$ cat src/rtl/rggen_rtl_pkg.sv
// rggen_rtl_pkg
// Shared bus enumerations used by rggen host adapters and responders.
//   rggen_access : kind of bus request (read, write, posted write)
//   rggen_status : completion status returned with ready
package rggen_rtl_pkg;

  typedef enum logic [1:0] {
    RGGEN_READ         = 2'b10,
    RGGEN_POSTED_WRITE = 2'b01,
    RGGEN_WRITE        = 2'b11
  } rggen_access;

  typedef enum logic [1:0] {
    RGGEN_OKAY         = 2'b00,
    RGGEN_EXOKAY       = 2'b01,
    RGGEN_SLAVE_ERROR  = 2'b10,
    RGGEN_DECODE_ERROR = 2'b11
  } rggen_status;

endpackage

$ cat src/rtl/rggen_bus_if.sv
// rggen_bus_if
// Generic register bus between a host adapter (master) and a register
// block or responder (slave).
//   master drives : valid, access, address, write_data, strobe
//   slave drives  : ready, status, read_data
interface rggen_bus_if #(
  parameter int ADDRESS_WIDTH = 16,
  parameter int BUS_WIDTH     = 32
);

  logic                             valid;
  rggen_rtl_pkg::rggen_access       access;
  logic [ADDRESS_WIDTH-1:0]         address;
  logic [BUS_WIDTH-1:0]             write_data;
  logic [BUS_WIDTH/8-1:0]           strobe;
  logic                             ready;
  rggen_rtl_pkg::rggen_status       status;
  logic [BUS_WIDTH-1:0]             read_data;

  modport master (
    output valid, access, address, write_data, strobe,
    input  ready, status, read_data
  );

  modport slave (
    input  valid, access, address, write_data, strobe,
    output ready, status, read_data
  );

endinterface

$ cat src/rtl/rggen_bus_responder_storage.sv
// rggen_bus_responder_storage
// Word array with per-byte strobed write, synchronous clear and
// asynchronous reset. Read port is combinational.
//   i_clk, i_rst_n : clock, asynchronous active-low reset
//   i_clear        : load every word with INITIAL_VALUE (beats a write)
//   i_write_valid  : apply i_write_data to word i_write_index under i_strobe
//   i_read_index   : word selected onto o_read_data
module rggen_bus_responder_storage #(
  parameter int                   BUS_WIDTH     = 32,
  parameter int                   WORDS         = 16,
  parameter int                   INDEX_WIDTH   = 4,
  parameter logic [BUS_WIDTH-1:0] INITIAL_VALUE = '0
)(
  input  logic                   i_clk,
  input  logic                   i_rst_n,
  input  logic                   i_clear,
  input  logic                   i_write_valid,
  input  logic [INDEX_WIDTH-1:0] i_write_index,
  input  logic [BUS_WIDTH-1:0]   i_write_data,
  input  logic [BUS_WIDTH/8-1:0] i_strobe,
  input  logic [INDEX_WIDTH-1:0] i_read_index,
  output logic [BUS_WIDTH-1:0]   o_read_data
);

  localparam int BYTES = BUS_WIDTH / 8;

  logic [BUS_WIDTH-1:0] word_q [WORDS];
  logic [BYTES-1:0]     byte_we [WORDS];

  // Per-word byte enables: strobe gated by the word select.
  for (genvar gi = 0; gi < WORDS; gi++) begin : g_word_we
    assign byte_we[gi] = (i_write_valid && (i_write_index == INDEX_WIDTH'(gi)))
                       ? i_strobe : '0;
  end

  always_ff @(posedge i_clk or negedge i_rst_n) begin
    if (!i_rst_n) begin
      for (int w = 0; w < WORDS; w++) begin
        word_q[w] <= INITIAL_VALUE;
      end
    end else if (i_clear) begin
      for (int w = 0; w < WORDS; w++) begin
        word_q[w] <= INITIAL_VALUE;
      end
    end else begin
      for (int w = 0; w < WORDS; w++) begin
        for (int b = 0; b < BYTES; b++) begin
          if (byte_we[w][b]) begin
            word_q[w][8*b+:8] <= i_write_data[8*b+:8];
          end
        end
      end
    end
  end

  // Mux rather than direct indexing so an out-of-range index reads 0.
  always_comb begin
    o_read_data = '0;
    for (int w = 0; w < WORDS; w++) begin
      if (i_read_index == INDEX_WIDTH'(w)) begin
        o_read_data = word_q[w];
      end
    end
  end

endmodule

$ cat src/rtl/rggen_bus_responder.sv
// rggen_bus_responder
// Slave endpoint for rggen_bus_if: a byte-writable word array behind a
// fixed response latency of 1 + WAIT_CYCLES cycles.
//   i_clk, i_rst_n : clock, asynchronous active-low reset
//   i_clear        : synchronous clear of all words to INITIAL_VALUE
//   o_busy         : high from acceptance through the ready cycle
//   bus_if         : slave modport (request in, ready/status/read_data out)
module rggen_bus_responder
  import rggen_rtl_pkg::*;
#(
  parameter int                       ADDRESS_WIDTH = 16,
  parameter int                       BUS_WIDTH     = 32,
  parameter int                       WORDS         = 16,
  parameter logic [ADDRESS_WIDTH-1:0] BASE_ADDRESS  = '0,
  parameter int                       WAIT_CYCLES   = 0,
  parameter logic [BUS_WIDTH-1:0]     INITIAL_VALUE = '0
)(
  input  logic       i_clk,
  input  logic       i_rst_n,
  input  logic       i_clear,
  output logic       o_busy,
  rggen_bus_if.slave bus_if
);

  localparam int                       BYTE_SHIFT  = $clog2(BUS_WIDTH / 8);
  localparam int                       INDEX_WIDTH = (WORDS > 1) ? $clog2(WORDS) : 1;
  localparam logic [ADDRESS_WIDTH-1:0] WORD_LIMIT  = ADDRESS_WIDTH'(WORDS);
  localparam logic [7:0]               WAIT_COUNT  = 8'(WAIT_CYCLES);

  typedef enum logic [1:0] {
    ST_IDLE,
    ST_WAIT,
    ST_RESP
  } state_e;

  state_e               state_q;
  logic [7:0]           count_q;
  logic                 ready_q;
  rggen_status          status_q;
  logic [BUS_WIDTH-1:0] read_data_q;

  logic [ADDRESS_WIDTH-1:0] offset;
  logic [ADDRESS_WIDTH-1:0] word_offset;
  logic                     hit;
  logic                     is_write;
  logic                     commit;
  rggen_status              status_d;
  logic [BUS_WIDTH-1:0]     read_data_d;
  logic [BUS_WIDTH-1:0]     storage_read_data;

  // Decode. The offset wraps when address < BASE_ADDRESS, so the explicit
  // lower-bound compare is what rejects those addresses.
  assign offset      = bus_if.address - BASE_ADDRESS;
  assign word_offset = offset >> BYTE_SHIFT;
  assign hit         = (bus_if.address >= BASE_ADDRESS) && (word_offset < WORD_LIMIT);
  assign is_write    = bus_if.access inside {RGGEN_WRITE, RGGEN_POSTED_WRITE};

  // Commit edge = the edge that moves the FSM into RESP. Request fields,
  // the write and the response are all taken on this edge.
  always_comb begin
    commit = 1'b0;
    unique case (state_q)
      ST_IDLE: commit = bus_if.valid && (WAIT_COUNT == 8'd0);
      ST_WAIT: commit = (count_q <= 8'd1);
      default: commit = 1'b0;
    endcase
  end

  // Response is built from storage as it stands before the commit edge, so
  // a read racing a clear still returns the pre-clear word.
  assign status_d    = hit ? RGGEN_OKAY : RGGEN_SLAVE_ERROR;
  assign read_data_d = (hit && !is_write) ? storage_read_data : '0;

  always_ff @(posedge i_clk or negedge i_rst_n) begin
    if (!i_rst_n) begin
      state_q     <= ST_IDLE;
      count_q     <= '0;
      ready_q     <= 1'b0;
      status_q    <= RGGEN_OKAY;
      read_data_q <= '0;
    end else begin
      ready_q     <= 1'b0;
      status_q    <= RGGEN_OKAY;
      read_data_q <= '0;
      unique case (state_q)
        ST_IDLE: begin
          if (commit) begin
            state_q <= ST_RESP;
          end else if (bus_if.valid) begin
            state_q <= ST_WAIT;
            count_q <= WAIT_COUNT;
          end
        end
        ST_WAIT: begin
          if (commit) begin
            state_q <= ST_RESP;
            count_q <= '0;
          end else begin
            count_q <= count_q - 8'd1;
          end
        end
        ST_RESP: state_q <= ST_IDLE;
        default: state_q <= ST_IDLE;
      endcase
      if (commit) begin
        ready_q     <= 1'b1;
        status_q    <= status_d;
        read_data_q <= read_data_d;
      end
    end
  end

  rggen_bus_responder_storage #(
    .BUS_WIDTH     (BUS_WIDTH),
    .WORDS         (WORDS),
    .INDEX_WIDTH   (INDEX_WIDTH),
    .INITIAL_VALUE (INITIAL_VALUE)
  ) u_storage (
    .i_clk         (i_clk),
    .i_rst_n       (i_rst_n),
    .i_clear       (i_clear),
    .i_write_valid (commit && hit && is_write),
    .i_write_index (word_offset[INDEX_WIDTH-1:0]),
    .i_write_data  (bus_if.write_data),
    .i_strobe      (bus_if.strobe),
    .i_read_index  (word_offset[INDEX_WIDTH-1:0]),
    .o_read_data   (storage_read_data)
  );

  assign bus_if.ready     = ready_q;
  assign bus_if.status    = status_q;
  assign bus_if.read_data = read_data_q;
  assign o_busy           = (state_q != ST_IDLE);

endmodule

$ cat src/flat_wrapper.sv
// flat-port wrapper written by rule: the top's interface ports become plain ports
module rggen_bus_responder_flat import rggen_rtl_pkg::*;
#(
  parameter int                       ADDRESS_WIDTH = 16,
  parameter int                       BUS_WIDTH     = 32,
  parameter int                       WORDS         = 16,
  parameter logic [ADDRESS_WIDTH-1:0] BASE_ADDRESS  = '0,
  parameter int                       WAIT_CYCLES   = 0,
  parameter logic [BUS_WIDTH-1:0]     INITIAL_VALUE = '0
)
  (i_clk, i_rst_n, i_clear, o_busy, bus_if_valid, bus_if_access, bus_if_address, bus_if_write_data, bus_if_strobe, bus_if_ready, bus_if_status, bus_if_read_data);
  rggen_bus_if #(.ADDRESS_WIDTH(ADDRESS_WIDTH), .BUS_WIDTH(BUS_WIDTH)) bus_if_i ();
  input  logic i_clk;
  input  logic i_rst_n;
  input  logic i_clear;
  output logic o_busy;
  input wire logic [$bits(bus_if_i.valid)-1:0] bus_if_valid;
  input wire logic [$bits(bus_if_i.access)-1:0] bus_if_access;
  input wire logic [$bits(bus_if_i.address)-1:0] bus_if_address;
  input wire logic [$bits(bus_if_i.write_data)-1:0] bus_if_write_data;
  input wire logic [$bits(bus_if_i.strobe)-1:0] bus_if_strobe;
  output wire logic [$bits(bus_if_i.ready)-1:0] bus_if_ready;
  output wire logic [$bits(bus_if_i.status)-1:0] bus_if_status;
  output wire logic [$bits(bus_if_i.read_data)-1:0] bus_if_read_data;
  assign bus_if_i.valid = bus_if_valid;
  assign bus_if_i.access = bus_if_access;
  assign bus_if_i.address = bus_if_address;
  assign bus_if_i.write_data = bus_if_write_data;
  assign bus_if_i.strobe = bus_if_strobe;
  assign bus_if_ready = bus_if_i.ready;
  assign bus_if_status = bus_if_i.status;
  assign bus_if_read_data = bus_if_i.read_data;
  rggen_bus_responder #(.ADDRESS_WIDTH(ADDRESS_WIDTH), .BUS_WIDTH(BUS_WIDTH), .WORDS(WORDS), .BASE_ADDRESS(BASE_ADDRESS), .WAIT_CYCLES(WAIT_CYCLES), .INITIAL_VALUE(INITIAL_VALUE)) u_core (.i_clk(i_clk), .i_rst_n(i_rst_n), .i_clear(i_clear), .o_busy(o_busy), .bus_if(bus_if_i));
endmodule
$ cat config.mk
export PLATFORM = ihp-sg13g2
export DESIGN_NAME = rggen_bus_responder_flat
export DESIGN_NICKNAME = d
export VERILOG_FILES = /design/src/rtl/rggen_rtl_pkg.sv /design/src/rtl/rggen_bus_if.sv /design/src/rtl/rggen_bus_responder_storage.sv /design/src/rtl/rggen_bus_responder.sv /design/src/flat_wrapper.sv
export SDC_FILE = /design/constraint.sdc
export NUM_CORES = 1
export LEC_CHECK = 0
export ABC_AREA = 1
export BUFFER_PORTS_ARGS = -buffer_cell sg13g2_buf_2
export CORE_MARGIN = 17
export CORE_UTILIZATION = 56
export DETAILED_ROUTE_END_ITERATION = 10
export PLACE_DENSITY = 0.86
export SLEW_MARGIN = 20
export SYNTH_ARGS = -nofsm -noshare
export SYNTH_HDL_FRONTEND = slang
export SYNTH_SLANG_ARGS = --single-unit
$ cat constraint.sdc
create_clock -name i_clk -period 1.25 [get_ports i_clk]
set_clock_uncertainty 0.1 [all_clocks]
set_input_delay 0.1875 -clock i_clk [delete_from_list [all_inputs] [get_ports i_clk]]
set_output_delay 0.1875 -clock i_clk [all_outputs]
set_load 0.01 [all_outputs]
==> flow_metrics.py, run 1 <==
metrics = {
    "run_status": {
        "status": "finished, violations left",
        "violations": "fanout limit, setup timing",
    },
    "logic_synthesis": {
        "ys_ff_latch": 556,
        "synth_fp_nets": 3233,
        "synth-seq-area-share": 0.5310,
        "yosysMostFrequentCell": "nand3_1",
        "synth_top_area_frac": 0.5310,
        "yosys.area.top_type": "dfrbpq_1",
        "syn_inst": 3175,
        "synth_warnings": 1,
        "avgSynthCellArea_um2": 16.16,
        "syn_area_um2": 51300,
        "yosys-top-cells-count": "1042 x nand3_1, 597 x nand2_1, 556 x dfrbpq_1",
        "ys.flop_type": "dfrbpq_1",
        "synthTopCellsByArea": "dfrbpq_1 53%, nand3_1 18%, nand2_1 8.4%",
        "synth_cell_types": 31,
    },
    "routing": {
        "wl_per_cell_um": 45.61,
        "drt-total-wl_um": 179900,
        "vias_per_cell": 8.391,
        "drc": 0,
        "vias": 33100,
        "firstDrtPassIters": 5,
        "postRouteAntennaNets": 0,
        "drt-initial-drc-count": 5032,
    },
    "floorplan": {
        "fp.dieArea_um2": 113300,
        "taps": 0,
        "die_w_um": 336.7,
        "num_rows": 79,
        "die_h_um": 336.7,
        "start_util": 0.5690,
        "ioPinCount": 94,
        "coreArea_um2": 90160,
    },
    "flow_run": {
        "drv_cap": 0,
    },
    "clock_network": {
        "clock-sinks": 556,
        "cts_max_level": 4,
        "cts_tree": "done",
        "clk_latency_ns": 0.35,
        "cts_buffer_depth": 3,
        "clkSlewWorstSetupHoldPaths_ns": 0.03,
        "clock-root-buffer": "buf_16",
        "cts_buffers": 87,
    },
    "critical_path": {
        "cp.required_ns": 1.36,
        "end_kind": "flip-flop",
        "crit_start": "u_core.count_q[1]",
        "path_max_fanout": 6,
        "cp-start-kind": "flip-flop",
        "crit_path_end": "u_core.u_storage.word_q[334]",
        "rr_worst_depth": 13,
        "reg2reg_from": "u_core.count_q[1]",
        "cp.arrival_ns": 1.93,
        "r2r-end": "u_core.u_storage.word_q[334]",
        "worstSetupPathType": "reg -> reg",
        "r2r_slack_ns": -0.58,
    },
    "global_routing": {
        "grt_max_degree": 17,
        "grt_first_pass_wirelength_um": 241100,
        "grt_pass1_vias": 29540,
        "grt_overflow": 0,
        "grt.total_usage": 0.1862,
        "grt_antenna_before_repair": 0,
    },
    "sta": {
        "setup_viol_count_final": 544,
        "rsz0062_at_grt": "true",
        "max_slew.worst_pin.slew_ns": 0.3340,
        "fin_crit_sh": 1.461,
        "post-route-min-period_ns": 1.826,
        "fin_ws_ns": -0.5759,
        "fmax_mhz": 547.7,
        "drv_fanout": 1,
        "holdWs_ns": 0.09527,
        "slew_viol_final": 0,
        "maxSlewHeadroom": 0.8668,
        "fin_setup_tns_ns": -195.01,
        "hold_viol": 0,
    },
    "finish": {
        "n_antenna_cell": 0,
        "num-fill-cells": 3087,
        "regArea_um2": 27240,
        "layout-drive-gt1-share": 0.2213,
        "instances_no_fill": 3945,
        "nets": 3994,
        "area_growth_pct": 30.50,
        "multi_input_area_um2": 19350,
    },
    "placed_design": {
        "dp.cells": 3788,
        "port_buffers": 89,
        "hpwlAfterDp_um": 106700,
        "gp_congestion": 0.5293,
    },
    "min_path": {
        "hold_path.class": "in -> reg",
    },
    "power": {
        "p_leak_nw": 2234,
        "ir_drop_uv": 16990,
        "p_per_area_nw_per_um2": 651.9,
    },
}
## registers in the layout, indices dropped and copies added, names as in the netlist
signal / count
u_core.u_storage.word_q: 512
u_core.bus_if.read_data: 32
u_core.count_q: 8
u_core.state_q: 2
u_core.bus_if.ready: 1
u_core.bus_if.status: 1
## worst min-delay path by stage
| stage | startpoint | endpoint | slack [ns] | depth (start not counted) |
|---|---|---|---|---|
| finish | bus_if_write_data[18] | u_core.u_storage.word_q[338] | 0.1 | 5 |
| global route | bus_if_write_data[14] | u_core.u_storage.word_q[366] | 0.02 | 5 |
| CTS | bus_if_write_data[29] | u_core.u_storage.word_q[93] | 0.004 | 4 |
| detailed placement | u_core.u_storage.word_q[192] | u_core.u_storage.word_q[192] | 0.18 | 2 |
| global placement | u_core.u_storage.word_q[433] | u_core.u_storage.word_q[433] | 0.18 | 2 |
| floorplan | u_core.count_q[7] | u_core.count_q[7] | 0.16 | 1 |
## power by group
group	internal (W)	switching (W)
Sequential	0.0241	0.00000161
Clock	0.0113	0.00618
Combinational	0.000814	0.00128
Total	0.0362	0.00746
## critical path, stage by stage (launching register included)
cell and delay (ns):
dfrbpq_2 0.18, nor2_2 0.08, nand2_2 0.05, nor2_2 0.07, nand2_2 0.07, a21oi_2 0.11
buf_8 0.12, nand2_2 0.11, buf_4 0.14, nor2_2 0.14, buf_8 0.12, buf_8 0.08
nand3_1 0.17, nand2_1 0.15
## cell usage in the layout (no fill, tap or decap), types with 2 or more instances in the layout
cell type	netlist	layout
nand3_1	1042	1042
inv_2	12	12
nand2_1	597	581
a21oi_2	1	3
inv_1	23	23
o21ai_1	7	7
a21oi_1	24	22
nor2_2	19	29
nor4_1	5	5
buf_1	198	362
nand2b_1	4	3
buf_8	54	277
buf_16	9	153
a22oi_1	198	198
nor2b_1	70	70
buf_2	97	266
and2_1	4	4
nand4_1	119	119
nor3_1	6	6
inv_4	2	3
dlygate4sd3_1	0	3
buf_4	40	106
nand2_2	5	21
dfrbpq_1	556	554
nor2_1	76	66
dfrbpq_2	0	2
## cell type report
type | count | area share
sequential | 556 | 0.4069
multi-input combinational | 2183 | 0.2891
timing repair buffer | 1070 | 0.2345
clock buffer | 97 | 0.06572
inverter | 37 | 0.003496
clock inverter | 1 | 0.0001626
tie | 1 | 0.0001084
## stage by stage
stage	setup WS (ns)	power, W	cell area [µm²]	utilization
after floorplan	-0.07140	0.02487	51820	-
after global placement	-0.4344	0.02616	60170	0.6674
after detailed placement	-0.5210	0.02620	60250	0.6682
after CTS	-0.3541	0.04295	65510	0.7266
after global routing	-0.5745	0.04404	66950	0.7425
final	-0.5759	0.04364	66950	0.7425
## per-layer routing
metal / up-vias / GRT usage / wire, µm
Metal1: 13060 / - / -
Metal2: 15090 / 0.4414 / 71550
Metal3: 4599 / 0.2575 / 66570
Metal4: 346 / 0.06668 / 39130
Metal5: - / 0.003844 / 2688
## what timing repair did
action	4_1_cts	5_1_grt
setup buffers	44	27
resized for setup	61	114
hold endpoints to repair	3	0
pin swaps	12	73
setup endpoints to repair	544	548
hold buffers	3	0
## cell families after synthesis
logic type,count (synthesis),synth area share
flops,556,0.5310
compound gates,232,0.04817
buf+inv,435,0.09385
mux,1,0.0003537
other cells,1,0.0001415
simple gates,1950,0.3265
(Power assumes the default switching activity.)
==> run 2: changes to the inputs <==
--- a/config.mk
+++ b/config.mk
@@ -8,9 +8,10 @@
 export ABC_AREA = 1
 export BUFFER_PORTS_ARGS = -buffer_cell sg13g2_buf_2
 export CORE_MARGIN = 17
-export CORE_UTILIZATION = 56
+export CORE_UTILIZATION = 57
+export CTS_BUF_LIST = sg13g2_buf_8
 export DETAILED_ROUTE_END_ITERATION = 10
-export PLACE_DENSITY = 0.86
+export PLACE_DENSITY = 0.87
 export SLEW_MARGIN = 20
 export SYNTH_ARGS = -nofsm -noshare
 export SYNTH_HDL_FRONTEND = slang
==> flow_metrics.py, run 2 (synthesized netlist as in run 1, its figures left out) <==
metrics = {
    "critical_path": {
        "path_max_fanout": 8,
        "cp.arrival_ns": 1.92,
        "crit_start": "u_core.count_q[2]",
        "r2r_slack_ns": -0.52,
        "worstSetupPathType": "reg -> reg",
        "cpPeakStageDelay_ns": 0.19,
        "cp-start-kind": "flip-flop",
        "rr_worst_depth": 14,
        "cp.required_ns": 1.40,
        "end_kind": "flip-flop",
        "crit_cells": 14,
        "critPathTopFamily": "simple AND/OR/NAND/NOR gates",
        "reg2reg_from": "u_core.count_q[2]",
        "path_cells": "nor2_2, nand2_2, nor2_2, nand2_2, a21oi_2, buf_2, nand2_2, buf_4, nor2_2, buf_2, buf_8, buf_8, nand3_1, nand2_1",
        "crit_path_end": "u_core.u_storage.word_q[185]",
        "crit_slowest_cell": "dfrbpq_2",
        "r2r-end": "u_core.u_storage.word_q[185]",
        "crit_buf_inv": 5,
    },
    "power": {
        "p_int_w": 0.03055,
        "clock_power_share": 0.291,
        "p_comb_frac": 0.055,
        "ir_drop_uv": 14340,
        "switching_share": 0.1684,
        "pwr-share-seq": 0.654,
        "p_leak_nw": 2188,
        "p_switching_w": 0.006185,
        "p_per_area_nw_per_um2": 575.3,
    },
    "clock_network": {
        "cts_buffer_depth": 3,
        "cts_buffers": 87,
        "clkSlewWorstSetupHoldPaths_ns": 0.04,
        "clock-sinks": 556,
        "clock-root-buffer": "buf_8",
        "clk_latency_ns": 0.38,
        "cts_max_level": 4,
        "cts_tree": "done",
    },
    "sta": {
        "fin_crit_sh": 1.416,
        "rsz0062_at_grt": "true",
        "fmax_mhz": 565.1,
        "slew_viol_final": 0,
        "fin_ws_ns": -0.5195,
        "hold_viol": 0,
        "maxSlewHeadroom": 0.8771,
        "post-route-min-period_ns": 1.769,
        "drv_fanout": 1,
        "setup_viol_count_final": 544,
        "max_slew.worst_pin.slew_ns": 0.3081,
    },
    "placed_design": {
        "gp_congestion": 0.5187,
        "port_buffers": 89,
        "hpwlAfterDp_um": 106100,
        "pre_cts_ws_ns": -0.7598,
    },
    "min_path": {
        "hold_path.class": "in -> async",
    },
    "finish": {
        "top_register": "u_core.u_storage.word_q",
        "n_antenna_cell": 0,
        "layout-drive-gt1-share": 0.2256,
        "largest_reg_flops": 512,
        "mostFrequentLayoutCells": "1042 x nand3_1, 582 x nand2_1, 554 x dfrbpq_1",
        "area_growth_pct": 24.47,
        "fin_util": 0.7231,
        "final_common_cell": "nand3_1",
        "nets": 3966,
        "num-fill-cells": 3310,
    },
    "routing": {
        "drt-initial-drc-count": 4919,
        "firstDrtPassIters": 5,
        "drt-total-wl_um": 169400,
        "vias_per_cell": 8.132,
        "postRouteAntennaNets": 0,
        "vias": 31860,
        "drc": 0,
        "wl_per_cell_um": 43.23,
    },
    "floorplan": {
        "num_rows": 78,
        "taps": 0,
        "start_util": 0.5809,
        "die_w_um": 334,
        "coreArea_um2": 88310,
        "ioPinCount": 94,
        "die_h_um": 334,
        "fp.dieArea_um2": 111600,
    },
    "global_routing": {
        "grt_first_pass_wirelength_um": 235500,
        "grt_antenna_before_repair": 0,
        "grt_pass1_vias": 29130,
        "grt_overflow": 0,
        "grt_max_degree": 17,
        "grt.total_usage": 0.1833,
    },
    "run_status": {
        "status": "finished, violations left",
        "violations": "fanout limit, setup timing",
    },
    "flow_run": {
        "drv_cap": 0,
    },
}
## run 2: changes by cell type in the layout (fill, tap and decap cells not counted), sizes merged
cell and change:
buf -33, dlygate4sd3 +6
## run 2: what timing repair did
action,CTS,global route
endpoints found under the setup margin,544,547
setup buffers,25,27
resized for setup,131,68
pin swaps,156,127
endpoints found under the hold margin,10,0
hold buffers,9,0
## run 2: power groups by stage
stage               clock (W)  combinational (W)  sequential, W
floorplan                   0           0.000565         0.0243
detailed placement          0            0.00183         0.0243
global route           0.0111            0.00206         0.0240
global placement            0            0.00178         0.0243
CTS                    0.0103            0.00187         0.0240
finish                 0.0107            0.00201         0.0240
## run 2: stage by stage
stage               TNS (ns)  std cells  instance area (µm²)  hold slack [ns]  power, W
floorplan             -21.97       3175                51820           0.1597   0.02487
global placement     -191.22       3762                59280           0.1700   0.02607
detailed placement   -270.21       3773                59360           0.1739   0.02612
CTS                  -169.57       3899                63040         0.002255   0.03622
global route         -267.03       3918                63860         0.001129   0.03722
finish               -213.93       3918                63860          0.04833   0.03674
## run 2: how the worst min path moves through the flow
stage	start	to	cells after the start
after floorplan	u_core.count_q[7]	u_core.count_q[7]	1
after global placement	u_core.count_q[7]	u_core.count_q[7]	1
after detailed placement	u_core.count_q[7]	u_core.count_q[7]	1
after CTS	bus_if_valid	u_core.state_q[1]	4
after global routing	bus_if_valid	u_core.state_q[1]	4
final	i_rst_n	u_core.u_storage.word_q[11]	2
## run 2: per-layer routing
metal   vias to the layer above  routed length (µm)  GRT usage  share of wire
Metal1                    13000                   -          -              -
Metal2                    14520               67700     0.4303           0.40
Metal3                     3967               65670     0.2649           0.39
Metal4                      381               33280    0.05944           0.20
Metal5                        -                2724   0.001617          0.016
## run 2: final cells by class
type	count	area, µm²	share of cell area
clock buffers	98	2312	0.03620
clock inverters	1	5.443	0.00008524
inverters	37	234.1	0.003665
multi-input cells	2183	19460	0.3048
flip-flops and latches	556	27240	0.4266
tie cells	1	7.258	0.0001137
repair buffers	1042	14590	0.2285
## run 2: worst register-to-register path, stage delays in order (launching register included)
cell,delay (ns)
dfrbpq_2,0.19
nor2_2,0.08
nand2_2,0.06
nor2_2,0.07
nand2_2,0.07
a21oi_2,0.12
buf_2,0.11
nand2_2,0.10
buf_4,0.14
nor2_2,0.13
buf_2,0.12
buf_8,0.08
buf_8,0.09
nand3_1,0.11
nand2_1,0.09
